### src/rtl/fir_tap_sequencer_if.sv
`default_nettype none
// +----------------------------------------------------------------------+
// | Module : fir_tap_sequencer_if                                        |
// | Desc   : Sample handshake, delay-line RAM and tap-stream bundle for  |
// |          fir_tap_sequencer. master = sequencer side, slave = the     |
// |          environment (sample source, RAM, MAC datapath).             |
// | Rev    : 1.0  initial release                                        |
// +----------------------------------------------------------------------+
interface fir_tap_sequencer_if #(
  parameter int DATA_SIZE = 16,
  parameter int ADDR_SIZE = 5
) ();
  // sample intake
  logic                 i_sample_valid;
  logic [DATA_SIZE-1:0] i_sample;
  logic                 o_sample_ready;
  // delay-line RAM
  logic                 o_mem_wen;
  logic [ADDR_SIZE-1:0] o_mem_waddr;
  logic [DATA_SIZE-1:0] o_mem_wdata;
  logic [ADDR_SIZE-1:0] o_mem_raddr;
  logic [DATA_SIZE-1:0] i_mem_rdata;
  // tap stream towards the MAC
  logic                 o_tap_valid;
  logic [DATA_SIZE-1:0] o_tap_data;
  logic [ADDR_SIZE-1:0] o_coef_idx;
  logic                 o_tap_first;
  logic                 o_tap_last;
  // status
  logic                 o_busy;
  logic                 o_overrun;
  logic                 i_clr_overrun;

  modport master (
    input  i_sample_valid, i_sample, i_mem_rdata, i_clr_overrun,
    output o_sample_ready, o_mem_wen, o_mem_waddr, o_mem_wdata, o_mem_raddr,
           o_tap_valid, o_tap_data, o_coef_idx, o_tap_first, o_tap_last,
           o_busy, o_overrun
  );

  modport slave (
    output i_sample_valid, i_sample, i_mem_rdata, i_clr_overrun,
    input  o_sample_ready, o_mem_wen, o_mem_waddr, o_mem_wdata, o_mem_raddr,
           o_tap_valid, o_tap_data, o_coef_idx, o_tap_first, o_tap_last,
           o_busy, o_overrun
  );
endinterface
`default_nettype wire

### src/rtl/fir_tap_sequencer.sv
`default_nettype none
// +----------------------------------------------------------------------+
// | Module : fir_tap_sequencer                                           |
// | Desc   : Circular delay-line controller for the FIR filter. Zeroes   |
// |          the sample RAM after reset, writes each accepted sample and |
// |          replays the newest NUM_TAPS samples (newest first) with     |
// |          their coefficient index to the MAC datapath.                |
// | Rev    : 1.0  initial release                                        |
// +----------------------------------------------------------------------+
module fir_tap_sequencer #(
  parameter int DATA_SIZE = 16,
  parameter int ADDR_SIZE = 5,
  parameter int NUM_TAPS  = 32
) (
  input  logic                i_clk,
  input  logic                i_rstn,
  fir_tap_sequencer_if.master bus
);

  localparam int                   c_depth_int = 2 ** ADDR_SIZE;
  localparam logic [ADDR_SIZE:0]   c_depth     = (ADDR_SIZE+1)'(c_depth_int);
  localparam logic [ADDR_SIZE-1:0] c_last_k    = ADDR_SIZE'(NUM_TAPS - 1);
  localparam logic [ADDR_SIZE-1:0] c_addr_one  = ADDR_SIZE'(1);
  localparam logic [ADDR_SIZE:0]   c_init_one  = (ADDR_SIZE+1)'(1);

  // A filter longer than the RAM cannot be replayed from it.
  if (NUM_TAPS < 1 || NUM_TAPS > c_depth_int) begin : g_bad_num_taps
    $error("fir_tap_sequencer: NUM_TAPS must be within 1..2**ADDR_SIZE");
  end

  typedef enum logic [1:0] {
    ST_INIT  = 2'd0,
    ST_IDLE  = 2'd1,
    ST_READ  = 2'd2,
    ST_DRAIN = 2'd3
  } state_t;

  state_t               r_state,     w_state_nxt;
  logic [ADDR_SIZE:0]   r_init_cnt,  w_init_cnt_nxt;
  logic [ADDR_SIZE-1:0] r_wptr,      w_wptr_nxt;
  logic [ADDR_SIZE-1:0] r_base,      w_base_nxt;     // W of the sample being replayed
  logic [ADDR_SIZE-1:0] r_rd_cnt,    w_rd_cnt_nxt;   // k of the next address to issue
  logic                 r_addr_vld,  w_addr_vld_nxt; // raddr in flight this cycle
  logic [ADDR_SIZE-1:0] r_addr_k,    w_addr_k_nxt;   // k belonging to that raddr

  logic                 r_mem_wen,   w_mem_wen_nxt;
  logic [ADDR_SIZE-1:0] r_mem_waddr, w_mem_waddr_nxt;
  logic [DATA_SIZE-1:0] r_mem_wdata, w_mem_wdata_nxt;
  logic [ADDR_SIZE-1:0] r_mem_raddr, w_mem_raddr_nxt;
  logic                 r_tap_valid, w_tap_valid_nxt;
  logic [ADDR_SIZE-1:0] r_coef_idx,  w_coef_idx_nxt;
  logic                 r_tap_first, w_tap_first_nxt;
  logic                 r_tap_last,  w_tap_last_nxt;
  logic                 r_busy,      w_busy_nxt;
  logic                 r_ready,     w_ready_nxt;
  logic                 r_overrun,   w_overrun_nxt;

  logic                 w_accept;

  // Ready is only ever high in IDLE, so this alone qualifies an accept.
  assign w_accept = bus.i_sample_valid & r_ready;

  // Next-state, RAM command and tap-tag decode for the coming edge.
  always_comb begin
    w_state_nxt     = r_state;
    w_init_cnt_nxt  = r_init_cnt;
    w_wptr_nxt      = r_wptr;
    w_base_nxt      = r_base;
    w_rd_cnt_nxt    = r_rd_cnt;
    w_addr_vld_nxt  = 1'b0;
    w_addr_k_nxt    = r_addr_k;
    w_mem_wen_nxt   = 1'b0;
    w_mem_waddr_nxt = r_mem_waddr;
    w_mem_wdata_nxt = r_mem_wdata;
    w_mem_raddr_nxt = r_mem_raddr;

    case (r_state)
      ST_INIT: begin
        if (r_init_cnt == c_depth) begin
          w_state_nxt = ST_IDLE;
        end else begin
          w_mem_wen_nxt   = 1'b1;
          w_mem_waddr_nxt = r_init_cnt[ADDR_SIZE-1:0];
          w_mem_wdata_nxt = '0;
          w_init_cnt_nxt  = r_init_cnt + c_init_one;
        end
      end
      ST_IDLE: begin
        if (w_accept) begin
          w_state_nxt     = ST_READ;
          w_mem_wen_nxt   = 1'b1;
          w_mem_waddr_nxt = r_wptr;
          w_mem_wdata_nxt = bus.i_sample;
          w_wptr_nxt      = r_wptr + c_addr_one;
          w_base_nxt      = r_wptr;
          w_rd_cnt_nxt    = '0;
        end
      end
      ST_READ: begin
        // The write of W lands on this same edge, so the k=0 read that the
        // RAM samples one edge later already sees the new sample.
        w_mem_raddr_nxt = r_base - r_rd_cnt;
        w_addr_vld_nxt  = 1'b1;
        w_addr_k_nxt    = r_rd_cnt;
        w_rd_cnt_nxt    = r_rd_cnt + c_addr_one;
        if (r_rd_cnt == c_last_k) begin
          w_state_nxt = ST_DRAIN;
        end
      end
      ST_DRAIN: begin
        w_state_nxt = ST_IDLE;
      end
      default: begin
        w_state_nxt = ST_INIT;
      end
    endcase

    // Tap tags trail the read address by the RAM's one-cycle latency.
    w_tap_valid_nxt = r_addr_vld;
    w_coef_idx_nxt  = r_addr_k;
    w_tap_first_nxt = r_addr_vld & (r_addr_k == '0);
    w_tap_last_nxt  = r_addr_vld & (r_addr_k == c_last_k);

    w_busy_nxt      = (w_state_nxt != ST_IDLE);
    w_ready_nxt     = (w_state_nxt == ST_IDLE);
    // A drop on the same edge as a clear must stay visible.
    w_overrun_nxt   = (bus.i_sample_valid & ~r_ready) | (r_overrun & ~bus.i_clr_overrun);
  end

  // State and registered outputs; reset restarts the zero-fill sweep.
  always_ff @(posedge i_clk or negedge i_rstn) begin
    if (!i_rstn) begin
      r_state     <= ST_INIT;
      r_init_cnt  <= '0;
      r_wptr      <= '0;
      r_base      <= '0;
      r_rd_cnt    <= '0;
      r_addr_vld  <= 1'b0;
      r_addr_k    <= '0;
      r_mem_wen   <= 1'b0;
      r_mem_waddr <= '0;
      r_mem_wdata <= '0;
      r_mem_raddr <= '0;
      r_tap_valid <= 1'b0;
      r_coef_idx  <= '0;
      r_tap_first <= 1'b0;
      r_tap_last  <= 1'b0;
      r_busy      <= 1'b1;
      r_ready     <= 1'b0;
      r_overrun   <= 1'b0;
    end else begin
      r_state     <= w_state_nxt;
      r_init_cnt  <= w_init_cnt_nxt;
      r_wptr      <= w_wptr_nxt;
      r_base      <= w_base_nxt;
      r_rd_cnt    <= w_rd_cnt_nxt;
      r_addr_vld  <= w_addr_vld_nxt;
      r_addr_k    <= w_addr_k_nxt;
      r_mem_wen   <= w_mem_wen_nxt;
      r_mem_waddr <= w_mem_waddr_nxt;
      r_mem_wdata <= w_mem_wdata_nxt;
      r_mem_raddr <= w_mem_raddr_nxt;
      r_tap_valid <= w_tap_valid_nxt;
      r_coef_idx  <= w_coef_idx_nxt;
      r_tap_first <= w_tap_first_nxt;
      r_tap_last  <= w_tap_last_nxt;
      r_busy      <= w_busy_nxt;
      r_ready     <= w_ready_nxt;
      r_overrun   <= w_overrun_nxt;
    end
  end

  assign bus.o_sample_ready = r_ready;
  assign bus.o_mem_wen      = r_mem_wen;
  assign bus.o_mem_waddr    = r_mem_waddr;
  assign bus.o_mem_wdata    = r_mem_wdata;
  assign bus.o_mem_raddr    = r_mem_raddr;
  assign bus.o_tap_valid    = r_tap_valid;
  assign bus.o_tap_data     = bus.i_mem_rdata;
  assign bus.o_coef_idx     = r_coef_idx;
  assign bus.o_tap_first    = r_tap_first;
  assign bus.o_tap_last     = r_tap_last;
  assign bus.o_busy         = r_busy;
  assign bus.o_overrun      = r_overrun;

endmodule
`default_nettype wire
### src/flat_wrapper.sv
// flat-port wrapper written by rule: the top's interface ports become plain ports
module fir_tap_sequencer_flat 
#(
  parameter int DATA_SIZE = 16,
  parameter int ADDR_SIZE = 5,
  parameter int NUM_TAPS  = 32
)
  (i_clk, i_rstn, bus_i_sample_valid, bus_i_sample, bus_i_mem_rdata, bus_i_clr_overrun, bus_o_sample_ready, bus_o_mem_wen, bus_o_mem_waddr, bus_o_mem_wdata, bus_o_mem_raddr, bus_o_tap_valid, bus_o_tap_data, bus_o_coef_idx, bus_o_tap_first, bus_o_tap_last, bus_o_busy, bus_o_overrun);
  fir_tap_sequencer_if #(.DATA_SIZE(DATA_SIZE), .ADDR_SIZE(ADDR_SIZE)) bus_i ();
  input  logic i_clk;
  input  logic i_rstn;
  input wire logic [$bits(bus_i.i_sample_valid)-1:0] bus_i_sample_valid;
  input wire logic [$bits(bus_i.i_sample)-1:0] bus_i_sample;
  input wire logic [$bits(bus_i.i_mem_rdata)-1:0] bus_i_mem_rdata;
  input wire logic [$bits(bus_i.i_clr_overrun)-1:0] bus_i_clr_overrun;
  output wire logic [$bits(bus_i.o_sample_ready)-1:0] bus_o_sample_ready;
  output wire logic [$bits(bus_i.o_mem_wen)-1:0] bus_o_mem_wen;
  output wire logic [$bits(bus_i.o_mem_waddr)-1:0] bus_o_mem_waddr;
  output wire logic [$bits(bus_i.o_mem_wdata)-1:0] bus_o_mem_wdata;
  output wire logic [$bits(bus_i.o_mem_raddr)-1:0] bus_o_mem_raddr;
  output wire logic [$bits(bus_i.o_tap_valid)-1:0] bus_o_tap_valid;
  output wire logic [$bits(bus_i.o_tap_data)-1:0] bus_o_tap_data;
  output wire logic [$bits(bus_i.o_coef_idx)-1:0] bus_o_coef_idx;
  output wire logic [$bits(bus_i.o_tap_first)-1:0] bus_o_tap_first;
  output wire logic [$bits(bus_i.o_tap_last)-1:0] bus_o_tap_last;
  output wire logic [$bits(bus_i.o_busy)-1:0] bus_o_busy;
  output wire logic [$bits(bus_i.o_overrun)-1:0] bus_o_overrun;
  assign bus_i.i_sample_valid = bus_i_sample_valid;
  assign bus_i.i_sample = bus_i_sample;
  assign bus_i.i_mem_rdata = bus_i_mem_rdata;
  assign bus_i.i_clr_overrun = bus_i_clr_overrun;
  assign bus_o_sample_ready = bus_i.o_sample_ready;
  assign bus_o_mem_wen = bus_i.o_mem_wen;
  assign bus_o_mem_waddr = bus_i.o_mem_waddr;
  assign bus_o_mem_wdata = bus_i.o_mem_wdata;
  assign bus_o_mem_raddr = bus_i.o_mem_raddr;
  assign bus_o_tap_valid = bus_i.o_tap_valid;
  assign bus_o_tap_data = bus_i.o_tap_data;
  assign bus_o_coef_idx = bus_i.o_coef_idx;
  assign bus_o_tap_first = bus_i.o_tap_first;
  assign bus_o_tap_last = bus_i.o_tap_last;
  assign bus_o_busy = bus_i.o_busy;
  assign bus_o_overrun = bus_i.o_overrun;
  fir_tap_sequencer #(.DATA_SIZE(DATA_SIZE), .ADDR_SIZE(ADDR_SIZE), .NUM_TAPS(NUM_TAPS)) u_core (.i_clk(i_clk), .i_rstn(i_rstn), .bus(bus_i));
endmodule
### config.mk
export PLATFORM = asap7
export DESIGN_NAME = fir_tap_sequencer_flat
export DESIGN_NICKNAME = d
export VERILOG_FILES = /design/src/rtl/fir_tap_sequencer_if.sv /design/src/rtl/fir_tap_sequencer.sv /design/src/flat_wrapper.sv
export SDC_FILE = /design/constraint.sdc
export NUM_CORES = 1
export LEC_CHECK = 0
export BUFFER_PORTS_ARGS = -buffer_cell BUFx3_ASAP7_75t_R
export CAP_MARGIN = 20
export CORE_UTILIZATION = 50
export CORNER = TC
export DETAILED_ROUTE_END_ITERATION = 6
export HOLD_SLACK_MARGIN = 8.0
export PLACE_DENSITY = 0.83
export REMOVE_ABC_BUFFERS = 1
export SLEW_MARGIN = 20
export SYNTH_ARGS = -nofsm -noshare
export SYNTH_HDL_FRONTEND = slang
export SYNTH_SLANG_ARGS = --single-unit
### constraint.sdc
# times in ps, capacitances in fF
create_clock -name i_clk -period 410 [get_ports i_clk]
set_clock_uncertainty 10 [all_clocks]
set_input_delay 20.5 -clock i_clk [delete_from_list [all_inputs] [get_ports i_clk]]
set_output_delay 20.5 -clock i_clk [all_outputs]
set_load 2 [all_outputs]
==> results.toml, run 1 <==
[routing]
dr_wl_m3_um = 496
detail_route.vias_per_cell = 6.30
final_antenna_net_count = 0
firstDrtPassIters = 2
wl_m4_um = 129
wl_m2_um = 309
wl_um = 982
drtIter0Drc = 85
wl_per_cell_um = 1.76
drc_errors = 0
num_vias = 3523

[clocking]
cts-htree-levels = 3
cts_buffer_depth = 2
cts_tree = "done"
cts_num_sinks = 67
cts_buffers = 9
clkTransAtPathRegs_ps = 36
clkLatencyLatePin_ps = 63
root_buffer = "BUFx2"

[synthesis]
yosysSeqAreaShare = 0.534
syn_avg_cell_area_um2 = 0.150
synth_comb_area_leader = "simple AND/OR/NAND/NOR gates"
synthDistinctLibCells = 35
yosys_warnings = 1
yosys.area_share.xor_xnor = 0.0337
synth_cells = 318
ys_top_cells_by_count = "DFFASRHQNx1, INVx1, AO21x1, BUFx2, AND4x1"
synth_most_common_cell = "DFFASRHQNx1"
synthArstFlopShare = 1.00
yosys.area.top_type = "DFFASRHQNx1"
synth_ff_type = "DFFASRHQNx1"
synth_area_leaders = "DFFASRHQNx1, INVx1, AO21x1, AND4x1, BUFx2"
synth_top_area_frac = 0.534
synth-compound-area-share = 0.137
yosys.area_share.adder = 0.0113
synthSimpleGateAreaFrac = 0.169
syn_area_um2 = 47.6
ys_ff_latch = 67

[placement]
dp_hpwl_um = 649
port_buffers = 57
placed_cells = 482
dpl_cell_area_um2 = 55.0
routabilityCongestion = 0.517

[final_layout]
final_area_um2 = 61.0
layout-drive-gt1-share = 0.378
area_growth_pct = 28.3
insertedDiodeCount = 0
fin_util = 0.664
nNetsFinal = 522
stdcell_count = 559

[pwr]
combPwrFrac = 0.492
p_sw_w = 0.000394
pwr_density_cell_nw_per_um2 = 16300
p_int_w = 0.000602
ir_drop_mv = 5.18
power.total_w = 0.000996
pwr-share-seq = 0.391
p_clk_frac = 0.117
switching_share = 0.396
power_leakage_nw = 42.4

[critical_path]
crit_type = "reg -> reg"
required_ps = 459
crit_start = "u_core.r_state[0]$_DFF_PN0_"
endpoint_kind = "flip-flop"
crit_fanout = 14
rr_startpoint = "u_core.r_state[0]$_DFF_PN0_"
arrival_ps = 398
start_kind = "flip-flop"

[global_route]
grt_util_m2 = 0.190
use_m3 = 0.184
grt_max_degree = 67
grt.overflow.total = 0
grt_use_m4 = 0.0327
grt_busiest_layer = "M2"
grt_pass1_vias = 3267
grt_use_total = 0.0892
grt_pass1_wl_um = 1580

[timing]
slew_headroom = 0.583
setup_violations = 0
rsz0062_at_grt = "false"
post-route-period-util = 0.852
worstMarginPinSlew_ps = 134
max_freq_ghz = 2.86
finalCriticalPeriod_ps = 349
maxSlewViolCount = 0
holdWs_ps = 12.8
hold_viol_final = 0

[die]
dieArea_um2 = 138
die-height_um = 11.8
pin_count = 90
initial_core_util = 0.518
fp.coreArea_um2 = 91.9
die_x_um = 11.8
num_rows = 35

[status]
status = "completed"

[min_path]
holdCritStartpoint = "bus_i_clr_overrun"
min_path_type = "in -> reg"

[flow_run]
max_cap_violations = 0
==> per-stage QoR <==
stage | setup slack [ps] | TNS, ps
global placement | 76.6 | 0
finish | 60.8 | 0
detailed placement | 68.7 | 0
CTS | 62.4 | 0
global route | 46.7 | 0
floorplan | -22.3 | -102
==> power by group through the flow <==
stage                     registers (W)  logic, W  clock network [W]
after floorplan                0.000397  0.000329                  0
after global placement         0.000394  0.000460                  0
after detailed placement       0.000396  0.000468                  0
after CTS                      0.000389  0.000487           0.000116
after global routing           0.000395  0.000513           0.000123
final                          0.000389  0.000491           0.000116
==> layout make-up <==
cell class,instances,area [um2]
tie cells,67,2.93
multi-input cells,158,16.7
inverters,59,2.61
clock inverters,5,0.437
flip-flops and latches,67,25.4
repair buffers,122,9.89
well taps,70,2.04
fillers,421,30.8
clock buffers,11,1.01
==> flip-flops by register name, indices dropped and copies added (netlist names), 2 cells and up <==
name                    cells
u_core.bus.o_coef_idx       5
u_core.bus.o_mem_raddr      5
u_core.bus.o_mem_waddr      5
u_core.bus.o_mem_wdata     16
u_core.r_addr_k             5
u_core.r_base               5
u_core.r_init_cnt           6
u_core.r_rd_cnt             5
u_core.r_state              2
u_core.r_wptr               5
==> cell usage in the layout, fill, tap and decap left out, types with 2 or more instances in the layout <==
cell type,count
OR3x1,11
XNOR2x2,4
AO32x1,2
DFFASRHQNx1,67
OR5x1,2
OR4x1,5
NAND2x1,12
OA211x2,2
INVx2,2
AND5x1,2
AO21x1,26
XOR2x2,6
AOI21x1,6
BUFx3,61
AND4x1,20
INVx4,5
FAx1,2
OA21x2,14
BUFx8,3
OAI21x1,8
TIEHIx1,67
INVx1,57
BUFx2,69
NOR2x1,2
AND2x2,8
OR5x2,4
AO211x2,2
AND3x1,13
==> kinds of logic (layout without fill, tap and decap cells) <==
logic type / Yosys count / after routing
buf+inv: 92 / 197
fa+ha+maj: 3 / 3
xor+xnor: 10 / 10
compound gates: 62 / 62
flops: 67 / 67
other cells: 1 / 67
simple gates: 83 / 83
==> path summary, 6_finish.rpt <==
path / endpoint / slack, ps / depth (start not counted)
worst max-delay path: u_core.bus.o_mem_raddr[3]$_DFFE_PN0P_ / 61 / 5
worst min-delay path: u_core.bus.o_overrun$_DFF_PN0_ / 13 / 6
worst max register to register: u_core.bus.o_mem_raddr[3]$_DFFE_PN0P_ / 61 / 5
worst min register to register: u_core.bus.o_tap_valid$_DFF_PN0_ / 44 / 1
max in group asynchronous: u_core.r_rd_cnt[0]$_DFFE_PN0P_ / 302 / 7
min in group asynchronous: u_core.bus.o_busy$_DFF_PN1_ / 24 / 7
==> metal layers <==
layer | vias up | part of all wire
M1 | 1300 | -
M2 | 1896 | 0.31
M3 | 261 | 0.51
M4 | 52 | 0.13
M5 | 14 | 0.036
M6 | 0 | 0.010
M7 | - | 0
==> timing repair <==
action | CTS | global route
hold buffers | 58 | 3
setup buffers | 0 | 0
endpoints found under the hold margin | 86 | 3
==> worst max-delay path, cell delays in order (launching register included) <==
cell	delay [ps]
DFFASRHQNx1	100
BUFx3	44
NAND2x1	61
INVx1	65
AND2x2	41
AO21x1	22
Power figures use the tool's default switching activity.
==> run 2: changes to the inputs <==
CORE_ASPECT_RATIO = 1.25   (was not set)
==> run 2 against run 1 <==
Effect of this change: global-route usage down 0.26 points; critical path type unchanged; sequential power about the same; critical path depth unchanged; highest routed layer unchanged; clock power up 19%; clock-buffer cell count up 2; largest power group unchanged; combinational power down 2%.
==> results.toml, run 2 (same netlist as run 1, synthesis figures left out) <==
[die]
die-height_um = 12.9
pin_count = 90
fp.coreArea_um2 = 93.9
num_rows = 40
die_x_um = 10.7
dieArea_um2 = 138
initial_core_util = 0.507

[routing]
wl_um = 934
detail_route.vias_per_cell = 6.11
final_antenna_net_count = 0
firstDrtPassIters = 4
wl_per_cell_um = 1.69
dr_wl_m3_um = 489
drtIter0Drc = 98
wl_m4_um = 103
maxUsedRoutingLayer = "M6"
num_vias = 3375
wl_m2_um = 288
drc_errors = 0

[placement]
pre_cts_slack_ps = 70.8
dpl_cell_area_um2 = 55.3
routabilityCongestion = 0.510
placed_cells = 492
port_buffers = 57
dp_hpwl_um = 632

[clocking]
cts_tree = "done"
clkLatencyLatePin_ps = 62
clkTransAtPathRegs_ps = 22
root_buffer = "BUFx4"
cts-htree-levels = 3
cts_buffers = 9
cts_num_sinks = 67
cts_buffer_depth = 2

[critical_path]
reg2regPathDepth = 5
crit_fanout = 14
start_kind = "flip-flop"
arrival_ps = 392
endpoint = "u_core.bus.o_mem_raddr[3]$_DFFE_PN0P_"
worstReg2RegEnd = "u_core.bus.o_mem_raddr[3]$_DFFE_PN0P_"
crit_type = "reg -> reg"
rrSetupSlack_ps = 64
endpoint_kind = "flip-flop"
rr_startpoint = "u_core.r_state[0]$_DFF_PN0_"
required_ps = 456
crit_start = "u_core.r_state[0]$_DFF_PN0_"

[global_route]
grt_pass1_vias = 3206
grt.overflow.total = 0
grt_max_degree = 67
grt_pass1_wl_um = 1530
grt_use_total = 0.0866

[pwr]
switching_share = 0.381
pwr_density_cell_nw_per_um2 = 16700
pwr-share-seq = 0.387
power_leakage_nw = 41.3
combPwrFrac = 0.476
p_int_w = 0.000623
ir_drop_mv = 5.15
p_sw_w = 0.000384
p_clk_frac = 0.137

[timing]
worstMarginPinSlew_ps = 138
rsz0062_at_grt = "false"
finalCriticalPeriod_ps = 346
fin_ws_ps = 64.4
max_freq_ghz = 2.89
fin_tns_setup_ps = 0
slew_headroom = 0.569
post-route-period-util = 0.843
hold_viol_final = 0
setup_violations = 0
maxSlewViolCount = 0

[final_layout]
insertedDiodeCount = 0
stdcell_count = 552
nNetsFinal = 505
layout-drive-gt1-share = 0.356
area_growth_pct = 27.0
final_area_um2 = 60.4
final_cell_mix = "DFFASRHQNx1, TIEHIx1, BUFx3"
largest_reg_flops = 16

[min_path]
min_path_type = "in -> reg"

[flow_run]
max_cap_violations = 0

[status]
status = "completed"
[run 2: layer usage]
| layer | GRT usage | vias up |
|---|---|---|
| M1 | - | 1266 |
| M5 | 0.0359 | 14 |
| M3 | 0.176 | 220 |
| M6 | 0.00842 | 0 |
| M4 | 0.0313 | 57 |
| M2 | 0.179 | 1818 |
| M7 | 0 | - |
[run 2: what timing repair did]
item,in CTS,in global routing
setup buffers,0,0
hold buffers,44,0
endpoints found under the hold margin,83,0
[run 2: worst max-delay path, cell delays in order, from the launching register on]
cell	delay (ps)
DFFASRHQNx1	95
BUFx3	45
NAND2x1	61
INVx1	65
AND2x2	41
AO21x1	22
[run 2: how the worst min path moves through the flow]
stage	end	cells after the start	slack, ps	from
after global placement	u_core.bus.o_overrun$_DFF_PN0_	2	23	bus_i_clr_overrun
after global routing	u_core.bus.o_mem_wdata[2]$_DFFE_PN0P_	5	8	bus_i_sample[2]
after detailed placement	u_core.bus.o_overrun$_DFF_PN0_	2	23	bus_i_clr_overrun
after CTS	u_core.bus.o_mem_wdata[10]$_DFFE_PN0P_	5	10	bus_i_sample[10]
final	u_core.bus.o_mem_wdata[10]$_DFFE_PN0P_	5	11	bus_i_sample[10]
after floorplan	u_core.bus.o_busy$_DFF_PN1_	0	-16	i_rstn
[run 2: power groups by stage]
stage | clock [W] | sequential (W) | combinational [W]
after floorplan | 0 | 0.000397 | 0.000329
after global placement | 0 | 0.000393 | 0.000461
after detailed placement | 0 | 0.000395 | 0.000466
after CTS | 0.000139 | 0.000389 | 0.000477
after global routing | 0.000145 | 0.000396 | 0.000503
final | 0.000138 | 0.000390 | 0.000480
[run 2: area by class of cell]
cell class	instances	area, um2
inverter	59	2.61
clock buffer	13	1.55
clock inverter	3	0.233
fill	457	33.5
tap	80	2.33
sequential	67	25.4
timing repair buffer	105	8.65
multi-input combinational	158	16.7
tie	67	2.93
[run 2: through the flow]
step	hold WS, ps	power [W]	util
3_3_place_gp	22.5	0.000854	0.589
2_1_floorplan	-16.2	0.000725	-
4_1_cts	10.2	0.00101	0.643
6_report	11.1	0.00101	0.643
3_5_place_dp	22.6	0.000862	0.589
5_1_grt	8.36	0.00104	0.643
==> run 3: changes to the inputs <==
CORE_UTILIZATION = 49   (was 50)
PLACE_DENSITY = 0.85   (was 0.83)
clock period = 290 ps   (was 410 ps; I/O delays follow)
==> run 3 against run 2 <==
Effect of this change: the run now ends with negative setup slack unresolved; global-route usage increased by 0.47 points; worst hold slack better by 2.1 ps; die area grew 1.7%; wire length increased by 7.6%; sequential share of layout area fell by 1.9 points; cell count grew 6.3%; sequential cell count is the same; clock-buffer cell count decreased by 2; worst setup slack got worse by 71 ps; core utilization rose by 2.6 points; sequential power rose by 37%; via count rose by 8.0%; largest power group unchanged; highest routed layer unchanged.
==> results.toml, run 3 (same netlist as run 1, synthesis figures left out) <==
[critical_path]
crit_chain = "INVx1 > AND2x2 > FAx1 > FAx1 > XOR2x2 > XNOR2x2 > AND2x2 > AO21x1"
crit_type = "reg -> reg"
required_ps = 337
slowest_stage = "DFFASRHQNx1"
start_kind = "flip-flop"
crit_fanout = 2
max_stage_delay_ps = 62
endpoint_kind = "flip-flop"
arrival_ps = 344

[routing]
final_antenna_net_count = 0
wl_um = 1010
wl_per_cell_um = 1.71
firstDrtPassIters = 4
drtIter0Drc = 133
drc_errors = 0
detail_route.vias_per_cell = 6.21
wl_m4_um = 125
num_vias = 3645
wl_m2_um = 284
dr_wl_m3_um = 549

[timing]
hold_viol_final = 0
rsz0062_at_grt = "true"
fin_ws_ps = -6.93
fin_tns_setup_ps = -6.93
max_freq_ghz = 3.37
finalCriticalPeriod_ps = 297
setup_violations = 1
maxSlewViolCount = 0
post-route-period-util = 1.02
slew_headroom = 0.557
worstMarginPinSlew_ps = 142

[clocking]
cts_tree = "done"
cts-htree-levels = 3
cts_num_sinks = 67
root_buffer = "BUFx4"
cts_buffer_depth = 2
clkTransAtPathRegs_ps = 22
clkLatencyLatePin_ps = 62
cts_buffers = 9

[placement]
placed_cells = 512
dp_hpwl_um = 675
pre_cts_slack_ps = -3.90
routabilityCongestion = 0.514
port_buffers = 57
dpl_cell_area_um2 = 57.2

[die]
num_rows = 40
initial_core_util = 0.503
die-height_um = 13.0
fp.coreArea_um2 = 94.5
dieArea_um2 = 141
die_x_um = 10.8
pin_count = 90

[pwr]
ir_drop_mv = 9.14
power.total_w = 0.00149
pwr_density_cell_nw_per_um2 = 23600
power_leakage_nw = 45.8

[final_layout]
final_cell_mix = "BUFx3, DFFASRHQNx1, TIEHIx1"
insertedDiodeCount = 0
stdcell_count = 587
area_growth_pct = 32.9
final_common_cell = "BUFx3"
fillCellCount = 362
final_area_um2 = 63.2
largest_reg_flops = 16
nNetsFinal = 540
layout-drive-gt1-share = 0.400

[status]
failed_checks = "negative setup slack"
status = "finished, violations left"

[global_route]
grt_max_degree = 37
grt_pass1_wl_um = 1600
grt_pass1_vias = 3385
grt.overflow.total = 0
grt_use_total = 0.0913

[min_path]
min_path_type = "in -> reg"

[flow_run]
max_cap_violations = 0
## run 3: cell count changes in the layout (fill, tap and decap cells not counted), sizes merged
cell	delta
INV	+2
BUF	+33
## run 3: power breakdown
| part | total [W] | switching (W) | internal, W |
|---|---|---|---|
| Clock | 0.000195 | 0.000103 | 0.0000922 |
| Combinational | 0.000767 | 0.000381 | 0.000386 |
| Sequential | 0.000533 | 0.0000868 | 0.000446 |
| Total | 0.00149 | 0.000570 | 0.000925 |
## run 3: metrics by stage
step	util	hold WS (ps)
after global routing	0.669	10.8
after global placement	0.605	15.0
final	0.669	13.1
after floorplan	-	-22.2
after detailed placement	0.605	15.2
after CTS	0.668	8.02
## run 3: layer usage
metal  share of wire  global-route usage
M3              0.55               0.204
M7                 0                   0
M4              0.12              0.0353
M5             0.035              0.0291
M2              0.28               0.172
M6             0.010             0.00789
## run 3: critical path: cells and delay by family (launching register included)
family                     cells  cell delay [ps]
xor gates and xnor gates       2               75
buffers and inverters          1               14
AOI/OAI and AO/OA              1               22
DFF                            1               62
adders and majority gates      2               66
and+or+nand+nor                2               43
## run 3: cell type report
| type | instances | area, um2 | area share |
|---|---|---|---|
| clock buffers | 11 | 1.33 | 0.0210 |
| clock inverters | 5 | 0.408 | 0.00646 |
| inverters | 59 | 2.61 | 0.0413 |
| multi-input cells | 158 | 16.7 | 0.264 |
| flip-flops and latches | 67 | 25.4 | 0.402 |
| well taps | 80 | 2.33 | 0.0369 |
| tie cells | 67 | 2.93 | 0.0464 |
| repair buffers | 140 | 11.5 | 0.182 |
## run 3: what timing repair did
item                                    in CTS  in global routing
hold endpoints to repair                    89                  1
gates resized for setup                      0                  0
hold buffers                                58                  1
endpoints found under the setup margin       1                  1
gates cloned                                 0                  0
setup buffers                                0                  0
## run 3: final timing paths
path	start	to	slack [ps]	depth (start not counted)
hold reg to reg	u_core.r_addr_vld$_DFF_PN0_	u_core.bus.o_tap_valid$_DFF_PN0_	45	1
max in group asynchronous	i_rstn	u_core.bus.o_busy$_DFF_PN1_	174	5
setup / recovery	u_core.r_rd_cnt[0]$_DFFE_PN0P_	u_core.bus.o_mem_raddr[3]$_DFFE_PN0P_	-7	8
min in group asynchronous	i_rstn	u_core.bus.o_coef_idx[2]$_DFF_PN0_	16	6
setup reg to reg	u_core.r_rd_cnt[0]$_DFFE_PN0P_	u_core.bus.o_mem_raddr[3]$_DFFE_PN0P_	-7	8
hold / removal	bus_i_clr_overrun	u_core.bus.o_overrun$_DFF_PN0_	13	6
